`config.mk`:
```
export PLATFORM = asap7
export DESIGN_NAME = pwm_compare_deadtime
export DESIGN_NICKNAME = d
export VERILOG_FILES = /design/src/rtl/pwm_pkg.sv /design/src/rtl/deadtime_timer.sv /design/src/rtl/pwm_compare_deadtime.sv
export SDC_FILE = /design/constraint.sdc
export NUM_CORES = 1
export LEC_CHECK = 0
export BUFFER_PORTS_ARGS = -buffer_cell BUFx4_ASAP7_75t_R
export CORE_MARGIN = 2.5
export CORE_UTILIZATION = 51
export CORNER = TC
export CTS_CLUSTER_DIAMETER = 5
export DETAILED_ROUTE_END_ITERATION = 8
export PLACE_DENSITY_LB_ADDON = 0.05
export REMOVE_ABC_BUFFERS = 1
export SLEW_MARGIN = 20
export SYNTH_ARGS = -nofsm -noshare
export SYNTH_HDL_FRONTEND = slang
export SYNTH_HIERARCHICAL = 1
export SYNTH_MINIMUM_KEEP_SIZE = 0
export SYNTH_SLANG_ARGS = --single-unit
export TNS_END_PERCENT = 20
```
`constraint.sdc`:
```
# times in ps, capacitances in fF
create_clock -name clock -period 280 [get_ports clock]
set_input_delay 42 -clock clock [delete_from_list [all_inputs] [get_ports clock]]
set_output_delay 42 -clock clock [all_outputs]
set_load 5 [all_outputs]
```
`src/rtl/pwm_pkg.sv`:
```
// Shared types and default widths for the PWM counter / compare / dead-time path.
// Latency: n/a (types and constants only).
// Backpressure: n/a.
package pwm_pkg;

  localparam int COUNTER_WIDTH_DEFAULT  = 16;
  localparam int DEADTIME_WIDTH_DEFAULT = 8;

  typedef enum logic [2:0] {
    IDLE    = 3'd0,
    A_ON    = 3'd1,
    DT_TO_B = 3'd2,
    B_ON    = 3'd3,
    DT_TO_A = 3'd4
  } pwm_cmp_state_t;

  // True for the two both-outputs-off dead-time states.
  function automatic logic is_deadtime(input pwm_cmp_state_t s);
    return (s == DT_TO_A) || (s == DT_TO_B);
  endfunction

endpackage

```
`src/rtl/deadtime_timer.sv`:
```
// Dead-time down-counter: loads a value, decrements on timebase ticks, saturates at zero.
// Latency: load visible one clock after the load edge; zero flag is combinational from count.
// Backpressure: none; load always wins over decrement.
module deadtime_timer #(
  parameter int DEADTIME_WIDTH = 8
) (
  input  logic                      clock,
  input  logic                      reset,
  input  logic                      load,
  input  logic [DEADTIME_WIDTH-1:0] load_value,
  input  logic                      timebase,
  output logic [DEADTIME_WIDTH-1:0] count,
  output logic                      zero
);

  assign zero = (count == '0);

  // Load on request, otherwise count down on ticks and hold at zero.
  always_ff @(posedge clock or negedge reset) begin
    if (!reset) begin
      count <= '0;
    end else if (load) begin
      count <= load_value;
    end else if (timebase && !zero) begin
      count <= count - 1'b1;
    end
  end

endmodule

```
`src/rtl/pwm_compare_deadtime.sv`:
```
// Window compare on the PWM count driving a complementary A/B pair with dead-time insertion.
// Latency: 2 clocks from count_in to outputs (raw compare reg, then state/output reg) plus dead-time.
// Backpressure: none; enable low forces IDLE with both outputs off on the next edge.
module pwm_compare_deadtime
  import pwm_pkg::*;
#(
  parameter int COUNTER_WIDTH  = COUNTER_WIDTH_DEFAULT,
  parameter int DEADTIME_WIDTH = DEADTIME_WIDTH_DEFAULT
) (
  input  logic                      clock,
  input  logic                      reset,
  input  logic                      enable,
  input  logic                      timebase,
  input  logic [COUNTER_WIDTH-1:0]  count_in,
  input  logic                      reload_compare,
  input  logic [COUNTER_WIDTH-1:0]  compare_low_data,
  input  logic [COUNTER_WIDTH-1:0]  compare_high_data,
  input  logic [DEADTIME_WIDTH-1:0] deadtime_data,
  output logic                      pwm_out_a,
  output logic                      pwm_out_b,
  output logic                      shadow_loaded
);

  logic                      enable_q;
  logic                      load_shadow;
  logic [COUNTER_WIDTH-1:0]  cmp_low_s;
  logic [COUNTER_WIDTH-1:0]  cmp_high_s;
  logic [DEADTIME_WIDTH-1:0] deadtime_s;
  logic                      raw;
  pwm_cmp_state_t            state;
  pwm_cmp_state_t            state_nxt;
  logic                      timer_load;
  logic [DEADTIME_WIDTH-1:0] timer_value;
  logic [DEADTIME_WIDTH-1:0] dt_count;
  logic                      dt_zero;
  logic                      a_nxt;
  logic                      b_nxt;

  // Shadows take new thresholds at counter zero or on the first enabled cycle only.
  assign load_shadow = enable && (reload_compare || !enable_q);

  // Shadow registers, their load strobe and the enable history used to spot a rising enable.
  always_ff @(posedge clock or negedge reset) begin
    if (!reset) begin
      enable_q      <= 1'b0;
      shadow_loaded <= 1'b0;
      cmp_low_s     <= '0;
      cmp_high_s    <= '0;
      deadtime_s    <= '0;
    end else begin
      enable_q      <= enable;
      shadow_loaded <= load_shadow;
      if (load_shadow) begin
        cmp_low_s  <= compare_low_data;
        cmp_high_s <= compare_high_data;
        deadtime_s <= deadtime_data;
      end
    end
  end

  // Registered window compare; an empty or inverted window never matches.
  always_ff @(posedge clock or negedge reset) begin
    if (!reset) begin
      raw <= 1'b0;
    end else begin
      raw <= (count_in >= cmp_low_s) && (count_in < cmp_high_s);
    end
  end

  // Reload on every fresh entry into a dead-time state (including an abort to the other
  // side); clear when disabled so a re-enable never inherits a stale count.
  assign timer_load  = !enable || (is_deadtime(state_nxt) && (state_nxt != state));
  assign timer_value = enable ? deadtime_s : '0;

  deadtime_timer #(
    .DEADTIME_WIDTH (DEADTIME_WIDTH)
  ) u_deadtime_timer (
    .clock      (clock),
    .reset      (reset),
    .load       (timer_load),
    .load_value (timer_value),
    .timebase   (timebase),
    .count      (dt_count),
    .zero       (dt_zero)
  );

  // State and outputs; outputs are the registered decode of the next state.
  always_ff @(posedge clock or negedge reset) begin
    if (!reset) begin
      state     <= IDLE;
      pwm_out_a <= 1'b0;
      pwm_out_b <= 1'b0;
    end else begin
      state     <= state_nxt;
      pwm_out_a <= a_nxt;
      pwm_out_b <= b_nxt;
    end
  end

  // Next-state: disable wins, dead-time can abort to the opposite side at any point.
  always_comb begin
    state_nxt = state;
    if (!enable) begin
      state_nxt = IDLE;
    end else begin
      case (state)
        IDLE:    state_nxt = raw ? DT_TO_A : DT_TO_B;
        A_ON:    if (!raw) state_nxt = DT_TO_B;
        B_ON:    if (raw)  state_nxt = DT_TO_A;
        DT_TO_B: begin
          if (raw)          state_nxt = DT_TO_A;
          else if (dt_zero) state_nxt = B_ON;
        end
        DT_TO_A: begin
          if (!raw)         state_nxt = DT_TO_B;
          else if (dt_zero) state_nxt = A_ON;
        end
        default: state_nxt = IDLE;
      endcase
    end
  end

  // Output decode: each side only in its own steady state, so A and B are exclusive.
  always_comb begin
    a_nxt = (state_nxt == A_ON);
    b_nxt = (state_nxt == B_ON);
  end

  // The timer is only ever nonzero while a dead-time interval is in progress.
  timer_idle_zero: assert property (@(posedge clock) disable iff (!reset)
    !is_deadtime(state) |-> (dt_count == '0));

endmodule

```
* Yosys cells after proc, flatten, opt, wreduce, memory -nomap -nowiden
Index checks and enable logic that the tools add are counted.
** Storage, ports and cells
- Register bits after elaboration :: 56
- Logic and storage cells :: 47
** Cells by class
- Add/sub/neg operators :: 1
- Order comparisons :: 2
- Eq/ne operators :: 9
- Mux-type cells :: 12
- Reductions and logical operators :: 13
** Operator list (number)
- 3-bit two-way mux :: 8
- 8-bit two-way mux :: 3
- 16-bit >= comparator :: 1
- 16-bit < comparator :: 1
- 3-bit one-hot mux with 5 select lines :: 1
- 3-bit by 2-bit == test with 1-bit output, second input constant :: 4
- 8-bit logical NOT :: 1
- 8-bit by 1-bit subtractor with 8-bit output, second input constant :: 1
- 3-bit by 1-bit == test with 1-bit output, second input constant :: 2
- 3-bit == test, second input constant :: 2
- 1-bit logical AND :: 4
- 1-bit logical NOT :: 3
- 3-bit logical NOT :: 1
- 1-bit logical OR :: 3
- 3-bit != test :: 1
- 2-bit nonzero test :: 1

* Logic depth before layout (Yosys ltp)
Gate-level depths: netlist of the first run.
- Word-level depth :: 10
- Gate-level depth with buffers :: 8
- Depth with buffers taken out :: 8

* Modules after synthesis
The synthesis of the first run kept the hierarchy.
** By module, submodules not included
- pwm_compare_deadtime :: times used 1, cells an instance 251, area an instance 38.141 sq um, sequential area each 18.196 sq um
- deadtime_timer :: times used 1, cells an instance 61, area an instance 8.004 sq um, sequential area each 3.033 sq um

* Worst setup path before layout of the first run
OpenSTA, ideal clock, no wires.
- Path kind :: register to register
- Start point :: reg state[1]
- End point :: reg u_deadtime_timer.count[5]
- Library setup time :: 22.8 ps
- Arrival :: 292.3 ps
- Data required time :: 257.2 ps
- Setup slack :: -35.1 ps
- Cell stages (with the launch flop) :: 9
- Buffers on the path :: 1
- Period minus slack after synthesis :: 315.1 ps
- Cells stage by stage :: DFFASRHQNx1 > INVx1 > OR3x1 > OA21x2 > AO21x1 > INVx1 > BUFx2 > OA211x2 > AOI21x1
** Between the ends
- Longest elaborated chain between the ends :: 9
- Elaborated cells on any way between the ends :: 21
** RTL lines
- start, declared :: line pwm_compare_deadtime.sv:30 : pwm_cmp_state_t state;
- start signal, assigned :: line pwm_compare_deadtime.sv:94 : state <= state_nxt;
- 3-bit two-way mux (on tied branches) :: line pwm_compare_deadtime.sv:116, pwm_compare_deadtime.sv:112
- 3-bit two-way mux (on tied branches) :: line pwm_compare_deadtime.sv:115, pwm_compare_deadtime.sv:111
- 3-bit one-hot mux with 5 select lines :: line pwm_compare_deadtime.sv:106 : case (state)
- 3-bit two-way mux :: line pwm_compare_deadtime.sv:103 : if (!enable) begin
- 3-bit == test or 3-bit by 2-bit == test with 1-bit output (tied branches) :: line pwm_pkg.sv:19 : return (s == DT_TO_A) || (s == DT_TO_B);
- 1-bit logical OR :: line pwm_pkg.sv:19
- 1-bit logical AND (*) :: line pwm_compare_deadtime.sv:72 : assign timer_load = !enable || (is_deadtime(state_nxt) && (state_nxt != state));
- 1-bit logical OR (*) :: line pwm_compare_deadtime.sv:72
- named net timer_load :: line pwm_compare_deadtime.sv:32 : logic timer_load;
- 8-bit two-way mux or 2-bit nonzero test (tied branches)
- end signal, assigned :: line deadtime_timer.sv:23 : count <= load_value;
- end signal, assigned :: line deadtime_timer.sv:25 : count <= count - 1'b1;
- end, declared :: line deadtime_timer.sv:12 : output logic [DEADTIME_WIDTH-1:0] count,
The timed path passes the listed nets; every way through them passes the cells marked *.
A chain may end at the register's enable or synchronous reset.

* Worst setup path in the final report of the first run
- Start point :: reg state[1]
- End point :: reg u_deadtime_timer.count[4]
The elaborated chain is that of the path after synthesis.

==> metrics.txt, run 1 <==
row cnt 34; vias in the first global route 3194; VDD IR max 4024 uV; crit path max-delay cell type DFFASRHQNx1; htree depth 2; minimum clock period 260.6 ps; first-pass GRT wire length 1536 um; Remaining DRCs 0; CP Launch Type flop; core area 86.75 sq um; Ys Warns 33; DR WL/cell 1.819 um; Slew @ Worst Pin 149.2 ps; max incr delay on CP 68 ps; Fmax 3838 MHz; failing checks negative hold slack; r2r endpoint u_deadtime_timer/count[4]; Slew HR 53.38%; antenna-violating nets left 0; number of max-slew violations in the final report 0; PnR worst setup slack 19.42 ps; worst path buffer plus inverter count 2; Total Power 0.0005652 W; crit path capture type flop; Fin. Hold Viols 5; setup violators final 0; clk slew on worst S/H paths 48 ps; placer congestion estimate 0.5135; number of fill cells 484; GRT Resource Usage Total 5.553%; diodes inserted 0; r2r worst-path depth 8; share of cells above drive strength 1 44.11%; I/O pins 64; Worst EP required 337 ps; MaxCap Viol Count 0; CTS sink count 56; smallest hold slack -4.575 ps; initial core utilization 53.04%; Final Non-Filler Cells 535; P&R area growth vs syn 30.86%; largest net degree at the start of global routing 57; setup_tns 0 ps; port bufs 63; unrepaired setup endpoints after global routing false; Critical Path, Cell by Cell INVx1 -> OR3x1 -> OA21x2 -> AO21x1 -> INVx2 -> AND4x2 -> AOI21x1 -> OA211x2; Num CTS Buffers 5; clk_skew 6.729 ps; die area 210.2 sq um; Tcrit/Tclk final 93.06%; final wirelength 973 um; Leak 41.32 nW; worst min path class in2async; Netlist Area Pre-Place 46.01 sq um; Post-Place Cells 496; nets 527; CP Class reg2reg; clk root buf BUFx2; DP HPWL 760.3 um; dpl ws 9.297 ps; Mean Syn Cell Area 0.1489 sq um; DRT Pass-1 Iters 4; CP delay by family, top compound AO/OA/AOI/OAI gates; CTS tree done; Via Count 3318; FF-to-FF setup slack 19 ps; Critical Path AT 318 ps; post-synthesis instance total 309; vias per inst 6.202; status finished with violations; clock latency on the worst-skew pair 60 ps; power density over cell area 9386 nW/um^2; Die Wd 14.50 um; CP max FO 8; grt ovf 0; Clock Tree Buf Depth 2; initial DRC count 59; die height 14.50 um; worst reg2reg path startpoint state[1]
-- flip-flops by register name, summed over array words and instances, names as in the netlist --
| name | cells |
|---|---|
| cmp_high_s | 16 |
| cmp_low_s | 16 |
| deadtime_s | 8 |
| u_deadtime_timer/count | 8 |
| state | 3 |
| enable_q | 1 |
| pwm_out_a | 1 |
| pwm_out_b | 1 |
| raw | 1 |
| shadow_loaded | 1 |
-- metal layers --
| layer | up-vias | routed length [um] | global-route usage (%) | part of all wire [%] |
|---|---|---|---|---|
| M1 | 1322 | - | - | - |
| M2 | 1812 | 324 | 9.947 | 33 |
| M3 | 136 | 483 | 11.41 | 50 |
| M4 | 46 | 81 | 2.787 | 8.3 |
| M5 | 2 | 84 | 3.029 | 8.6 |
| M6 | 0 | 0 | 0 | 0 |
| M7 | - | 0 | 0 | 0 |
-- power by group --
part           internal [W]  total (W)  switching (W)
Combinational      0.000119   0.000207      0.0000877
Sequential         0.000220   0.000249      0.0000290
Clock             0.0000373   0.000109      0.0000717
-- how the worst max path moves through the flow --
stage / slack (ps) / to / from / cells after the start
CTS: 2 / u_deadtime_timer/count[4] / state[0] / 7
global route: 10 / u_deadtime_timer/count[4] / state[1] / 8
global placement: 14 / u_deadtime_timer/count[4] / state[0] / 7
floorplan: -139 / deadtime_s[1] / enable_q / 4
detailed placement: 9 / u_deadtime_timer/count[4] / state[0] / 7
finish: 19 / u_deadtime_timer/count[4] / state[1] / 8
-- cells in the final DEF, fill, tap and decap left out, types with 7 or more instances in the layout --
master        n
BUFx2        37
TIEHIx1      56
XOR2x2       16
NOR2x1       35
DFFASRHQNx1  56
INVx1        21
OA21x2        9
AO22x1        7
BUFx3        11
BUFx4        63
NAND2x1       7
OA211x2      16
AO21x1       46
AND2x2       27
-- layout make-up --
class / count / area, sq um / share of cell area [%]
multi-input cells: 216 / 22.76 / 37.80
flip-flops and latches: 56 / 21.23 / 35.25
repair buffers: 107 / 10.02 / 16.63
tie cells: 56 / 2.449 / 4.068
well taps: 68 / 1.983 / 3.293
inverters: 24 / 1.094 / 1.816
clock buffers: 8 / 0.6853 / 1.138
-- repair_timing --
item	CTS	global route
setup buffers	0	1
hold buffers	10	20
endpoints found under the hold margin	10	20
endpoints found under the setup margin	0	1
resized for setup	0	1
-- metrics by stage --
step	util, %	instance area [sq um]
after floorplan	-	47.50
after global placement	65.98	57.24
after detailed placement	65.98	57.24
after CTS	67.61	58.66
after global routing	69.41	60.22
final	69.41	60.22
Note: power is estimated with default switching activity, not from simulation.
==> run 2: changes to the inputs <==
--- a/config.mk
+++ b/config.mk
@@ -13,6 +13,7 @@
 export DETAILED_ROUTE_END_ITERATION = 8
 export PLACE_DENSITY_LB_ADDON = 0.05
 export REMOVE_ABC_BUFFERS = 1
+export SETUP_SLACK_MARGIN = 50.0
 export SLEW_MARGIN = 20
 export SYNTH_ARGS = -nofsm -noshare
 export SYNTH_HDL_FRONTEND = slang
==> metrics.txt, run 2 (synthesis results as in run 1) <==
I/O pins 64; CP Class reg2reg; routed length on M4 84 um; power density over cell area 9386 nW/um^2; Worst EP required 337 ps; CP Launch Type flop; DRT M2 WL 321 um; vias per inst 6.152; minimum clock period 260.4 ps; clk slew on worst S/H paths 47 ps; final wirelength 978 um; combinational share of power 37.1%; number of max-slew violations in the final report 0; CP max FO 8; crit path launch raw; most frequent cells in the layout 63 x BUFx4, 56 x DFFASRHQNx1, 56 x TIEHIx1; VDD IR max 3913 uV; FF-to-FF setup slack 20 ps; Clock Tree Buf Depth 2; Fin. Hold Viols 1; Critical Path AT 317 ps; initial core utilization 53.04%; failing checks negative hold slack; port bufs 63; Clock power frac 19.1%; P&R area growth vs syn 31.62%; design internal power 0.0003795 W; WL M3 488 um; crit path capture type flop; unrepaired setup endpoints after global routing true; first-pass GRT wire length 1550 um; die height 14.50 um; CTS tree done; setup violators final 0; clock latency on the worst-skew pair 60 ps; Net Sw Frac 33.24%; Slew @ Worst Pin 141.4 ps; Num CTS Buffers 5; Sequential Power Share 43.8%; smallest hold slack -2.298 ps; setup_tns 0 ps; worst min path class in2async; Largest regs cmp_high_s (16), cmp_low_s (16); Remaining DRCs 0; initial DRC count 57; die area 210.2 sq um; r2r worst-path depth 7; CTS sink count 56; htree depth 2; core area 86.75 sq um; placer congestion estimate 0.5135; clk_skew 6.882 ps; largest net degree at the start of global routing 57; CP endpoint u_deadtime_timer/count[4]; antenna-violating nets left 0; Fmax 3840 MHz; r2r endpoint u_deadtime_timer/count[4]; worst reg2reg path startpoint raw; most common cell after layout, fill and taps aside BUFx4; net switching power 0.0001889 W; DR WL/cell 1.814 um; grt ovf 0; Tcrit/Tclk final 93.00%; fin util 69.82%; Die Wd 14.50 um; DRT Pass-1 Iters 4; row cnt 34; clk root buf BUFx2; Slew HR 55.81%; vias in the first global route 3211; DP HPWL 760.3 um; status finished with violations; MaxCap Viol Count 0; nets 531; share of cells above drive strength 1 44.59%; Via Count 3316; GRT Resource Usage Total 5.602%; Leak 41.91 nW; diodes inserted 0
run 2: final cells by class:
type,instances,area (sq um)
multi-input combinational,216,22.76
tap,68,1.983
fill,484,26.19
sequential,56,21.23
timing repair buffer,111,10.37
clock buffer,8,0.6853
inverter,24,1.094
tie,56,2.449
run 2: repair_timing:
| action | in CTS | in global routing |
|---|---|---|
| gates cloned | 0 | 0 |
| pin swaps | 0 | 3 |
| hold endpoints to repair | 10 | 20 |
| hold buffers | 10 | 20 |
| setup endpoints to repair | 11 | 11 |
| resized for setup | 1 | 0 |
| setup buffers | 5 | 0 |
run 2: critical path, stage by stage (launching register included):
cell and delay (ps):
DFFASRHQNx1 78, OR3x1 35, OA21x2 18, AO21x1 25
INVx2 19, AND4x2 39, AOI21x1 9, OA211x2 36
run 2: metal layers:
metal	share of wire, %	global-route usage, %
M2	33	10.05
M3	50	11.54
M4	8.6	2.787
M5	8.6	3.029
M6	0	0
M7	0	0
run 2: worst min path at each step:
| stage | slack [ps] | start | to |
|---|---|---|---|
| 2_1_floorplan | 21 | reset | cmp_high_s[0] |
| 3_3_place_gp | 70 | deadtime_s[4] | deadtime_s[4] |
| 3_5_place_dp | 70 | deadtime_s[3] | deadtime_s[3] |
| 4_1_cts | 0.04 | compare_low_data[3] | cmp_low_s[3] |
| 5_1_grt | -0.1 | reset | deadtime_s[2] |
| 6_report | -2 | reset | deadtime_s[2] |
run 2: per-stage QoR:
stage | cells | cell area, sq um | power (W) | setup slack, ps
final | 539 | 60.57 | 0.0005685 | 19.59
after global routing | 539 | 60.57 | 0.0005875 | 10.67
after CTS | 519 | 59.11 | 0.0005659 | 20.90
after detailed placement | 496 | 57.24 | 0.0004554 | 9.297
after global placement | 496 | 57.24 | 0.0004522 | 14.40
after floorplan | 352 | 47.50 | 0.0003962 | -139.4
run 2: power groups by stage:
| stage | sequential, W | combinational [W] | clock (W) |
|---|---|---|---|
| after global routing | 0.000251 | 0.000221 | 0.000115 |
| after CTS | 0.000249 | 0.000206 | 0.000111 |
| final | 0.000249 | 0.000211 | 0.000109 |
| after detailed placement | 0.000256 | 0.000200 | 0 |
| after global placement | 0.000255 | 0.000197 | 0 |
| after floorplan | 0.000255 | 0.000141 | 0 |
==> run 3: changes to the inputs <==
--- a/config.mk
+++ b/config.mk
@@ -11,9 +11,10 @@
 export CORNER = TC
 export CTS_CLUSTER_DIAMETER = 5
 export DETAILED_ROUTE_END_ITERATION = 8
-export PLACE_DENSITY_LB_ADDON = 0.05
+export PLACE_DENSITY = 0.87
 export REMOVE_ABC_BUFFERS = 1
 export SETUP_SLACK_MARGIN = 50.0
+export SKIP_LAST_GASP = 1
 export SLEW_MARGIN = 20
 export SYNTH_ARGS = -nofsm -noshare
 export SYNTH_HDL_FRONTEND = slang
==> metrics.txt, run 3 (synthesis results as in run 1) <==
vias per inst 6.305; Fmax 3892 MHz; Leak 42.60 nW; die height 14.50 um; DR WL/cell 1.819 um; Die Wd 14.50 um; port bufs 63; initial DRC count 154; Via Count 3455; Tcrit/Tclk final 91.77%; die area 210.2 sq um; CTS sink count 56; power density over cell area 9388 nW/um^2; fin util 70.55%; final wirelength 997 um; Largest regs cmp_high_s (16), cmp_low_s (16); setup_tns 0 ps; Total Power 0.0005746 W; grt ovf 0; smallest hold slack 6.959 ps; clock latency on the worst-skew pair 60 ps; minimum clock period 257.0 ps; clk_skew 8.471 ps; most common cell after layout, fill and taps aside BUFx4; most frequent cells in the layout 63 x BUFx4, 56 x DFFASRHQNx1, 56 x TIEHIx1; Critical Path AT 311 ps; Fin. Hold Viols 0; row cnt 34; CP max FO 3; WHS Path Cells 2; worst reg2reg path startpoint cmp_low_s[7]; most used cell, CP OA211x2; diodes inserted 0; number of max-slew violations in the final report 0; Clock Tree Buf Depth 2; crit path capture type flop; share of cells above drive strength 1 45.63%; VDD IR max 2883 uV; Critical Path, Cell by Cell XOR2x2 -> OA211x2 -> OA211x2 -> OA211x2 -> OA211x2; first-pass GRT wire length 1512 um; hold endpoint cmp_high_s[14]; Remaining DRCs 0; initial core utilization 53.04%; unrepaired setup endpoints after global routing true; Worst EP required 334 ps; r2r worst-path depth 5; Slew @ Worst Pin 143.3 ps; worst min path class in2reg; vias in the first global route 3143; core area 86.75 sq um; clk root buf BUFx2; I/O pins 64; r2r endpoint raw; nets 541; MaxCap Viol Count 0; crit path max-delay cell type DFFASRHQNx1; DRT Pass-1 Iters 3; CP Class reg2reg; Num CTS Buffers 5; placed inst area 56.95 sq um; P&R area growth vs syn 33.02%; largest net degree at the start of global routing 57; max incr delay on CP 81 ps; CP Launch Type flop; Final Instance Area 61.21 sq um; antenna-violating nets left 0; GRT Resource Usage Total 5.436%; Slew HR 55.21%; htree depth 2; status finished, final reports clean; routed length on M4 125 um; WL M3 483 um; DRT M2 WL 317 um; FF-to-FF setup slack 23 ps; CTS tree done; placer congestion estimate 0.5323; DP HPWL 739.2 um; HP Start compare_high_data[14]; setup violators final 0; clk slew on worst S/H paths 48 ps
## run 3: changes by cell type in the layout (fill, tap and decap cells not counted)
cell,delta
BUFx6f,-2
BUFx2,+4
BUFx10,+1
BUFx3,+7
BUFx8,-1
## run 3: repair_timing
| item | 4_1_cts | 5_1_grt |
|---|---|---|
| gates resized for setup | 1 | 0 |
| pin swaps | 5 | 2 |
| setup buffers | 12 | 0 |
| hold endpoints to repair | 1 | 35 |
| hold buffers | 1 | 34 |
| endpoints found under the setup margin | 11 | 11 |
## run 3: cell type report
type                       instances  area (sq um)
clock buffer                       7        0.6415
tie                               56         2.449
inverter                          24         1.094
fill                             413         25.54
timing repair buffer             121         11.05
tap                               68         1.983
sequential                        56         21.23
multi-input combinational        216         22.76
## run 3: worst max-delay path by stage
stage,slack [ps],endpoint,cells after the start,startpoint
final,23,raw,5,cmp_low_s[7]
after CTS,25,u_deadtime_timer/count[4],7,raw
after detailed placement,15,u_deadtime_timer/count[4],8,state[1]
after global routing,18,u_deadtime_timer/count[4],8,state[1]
after global placement,19,u_deadtime_timer/count[4],8,state[1]
after floorplan,-139,deadtime_s[1],4,enable_q
## run 3: worst max-delay path: cells and delay by family (launching register included)
kind	cells	cell delay (ps)
AOI/OAI and AO/OA	4	136
xor gates and xnor gates	1	35
DFF	1	81
## run 3: where the power goes
part	total, W	switching (W)	internal, W
combinational	0.000220	0.0000929	0.000127
clock	0.000108	0.0000707	0.0000368
sequential	0.000247	0.0000266	0.000220
total	0.000575	0.000190	0.000384
## run 3: layer usage
layer | track usage, % | share of wire [%] | vias up
M1 | - | - | 1349
M2 | 10.03 | 32 | 1858
M3 | 10.76 | 48 | 210
M4 | 3.461 | 13 | 38
M5 | 2.438 | 7.1 | 0
M6 | 0 | 0 | 0
M7 | 0 | 0 | -
## run 3: through the flow
stage	instances	setup slack, ps
3_5_place_dp	494	14.57
6_report	548	23.04
5_1_grt	548	18.47
4_1_cts	514	25.16
3_3_place_gp	494	19.29
2_1_floorplan	352	-139.4
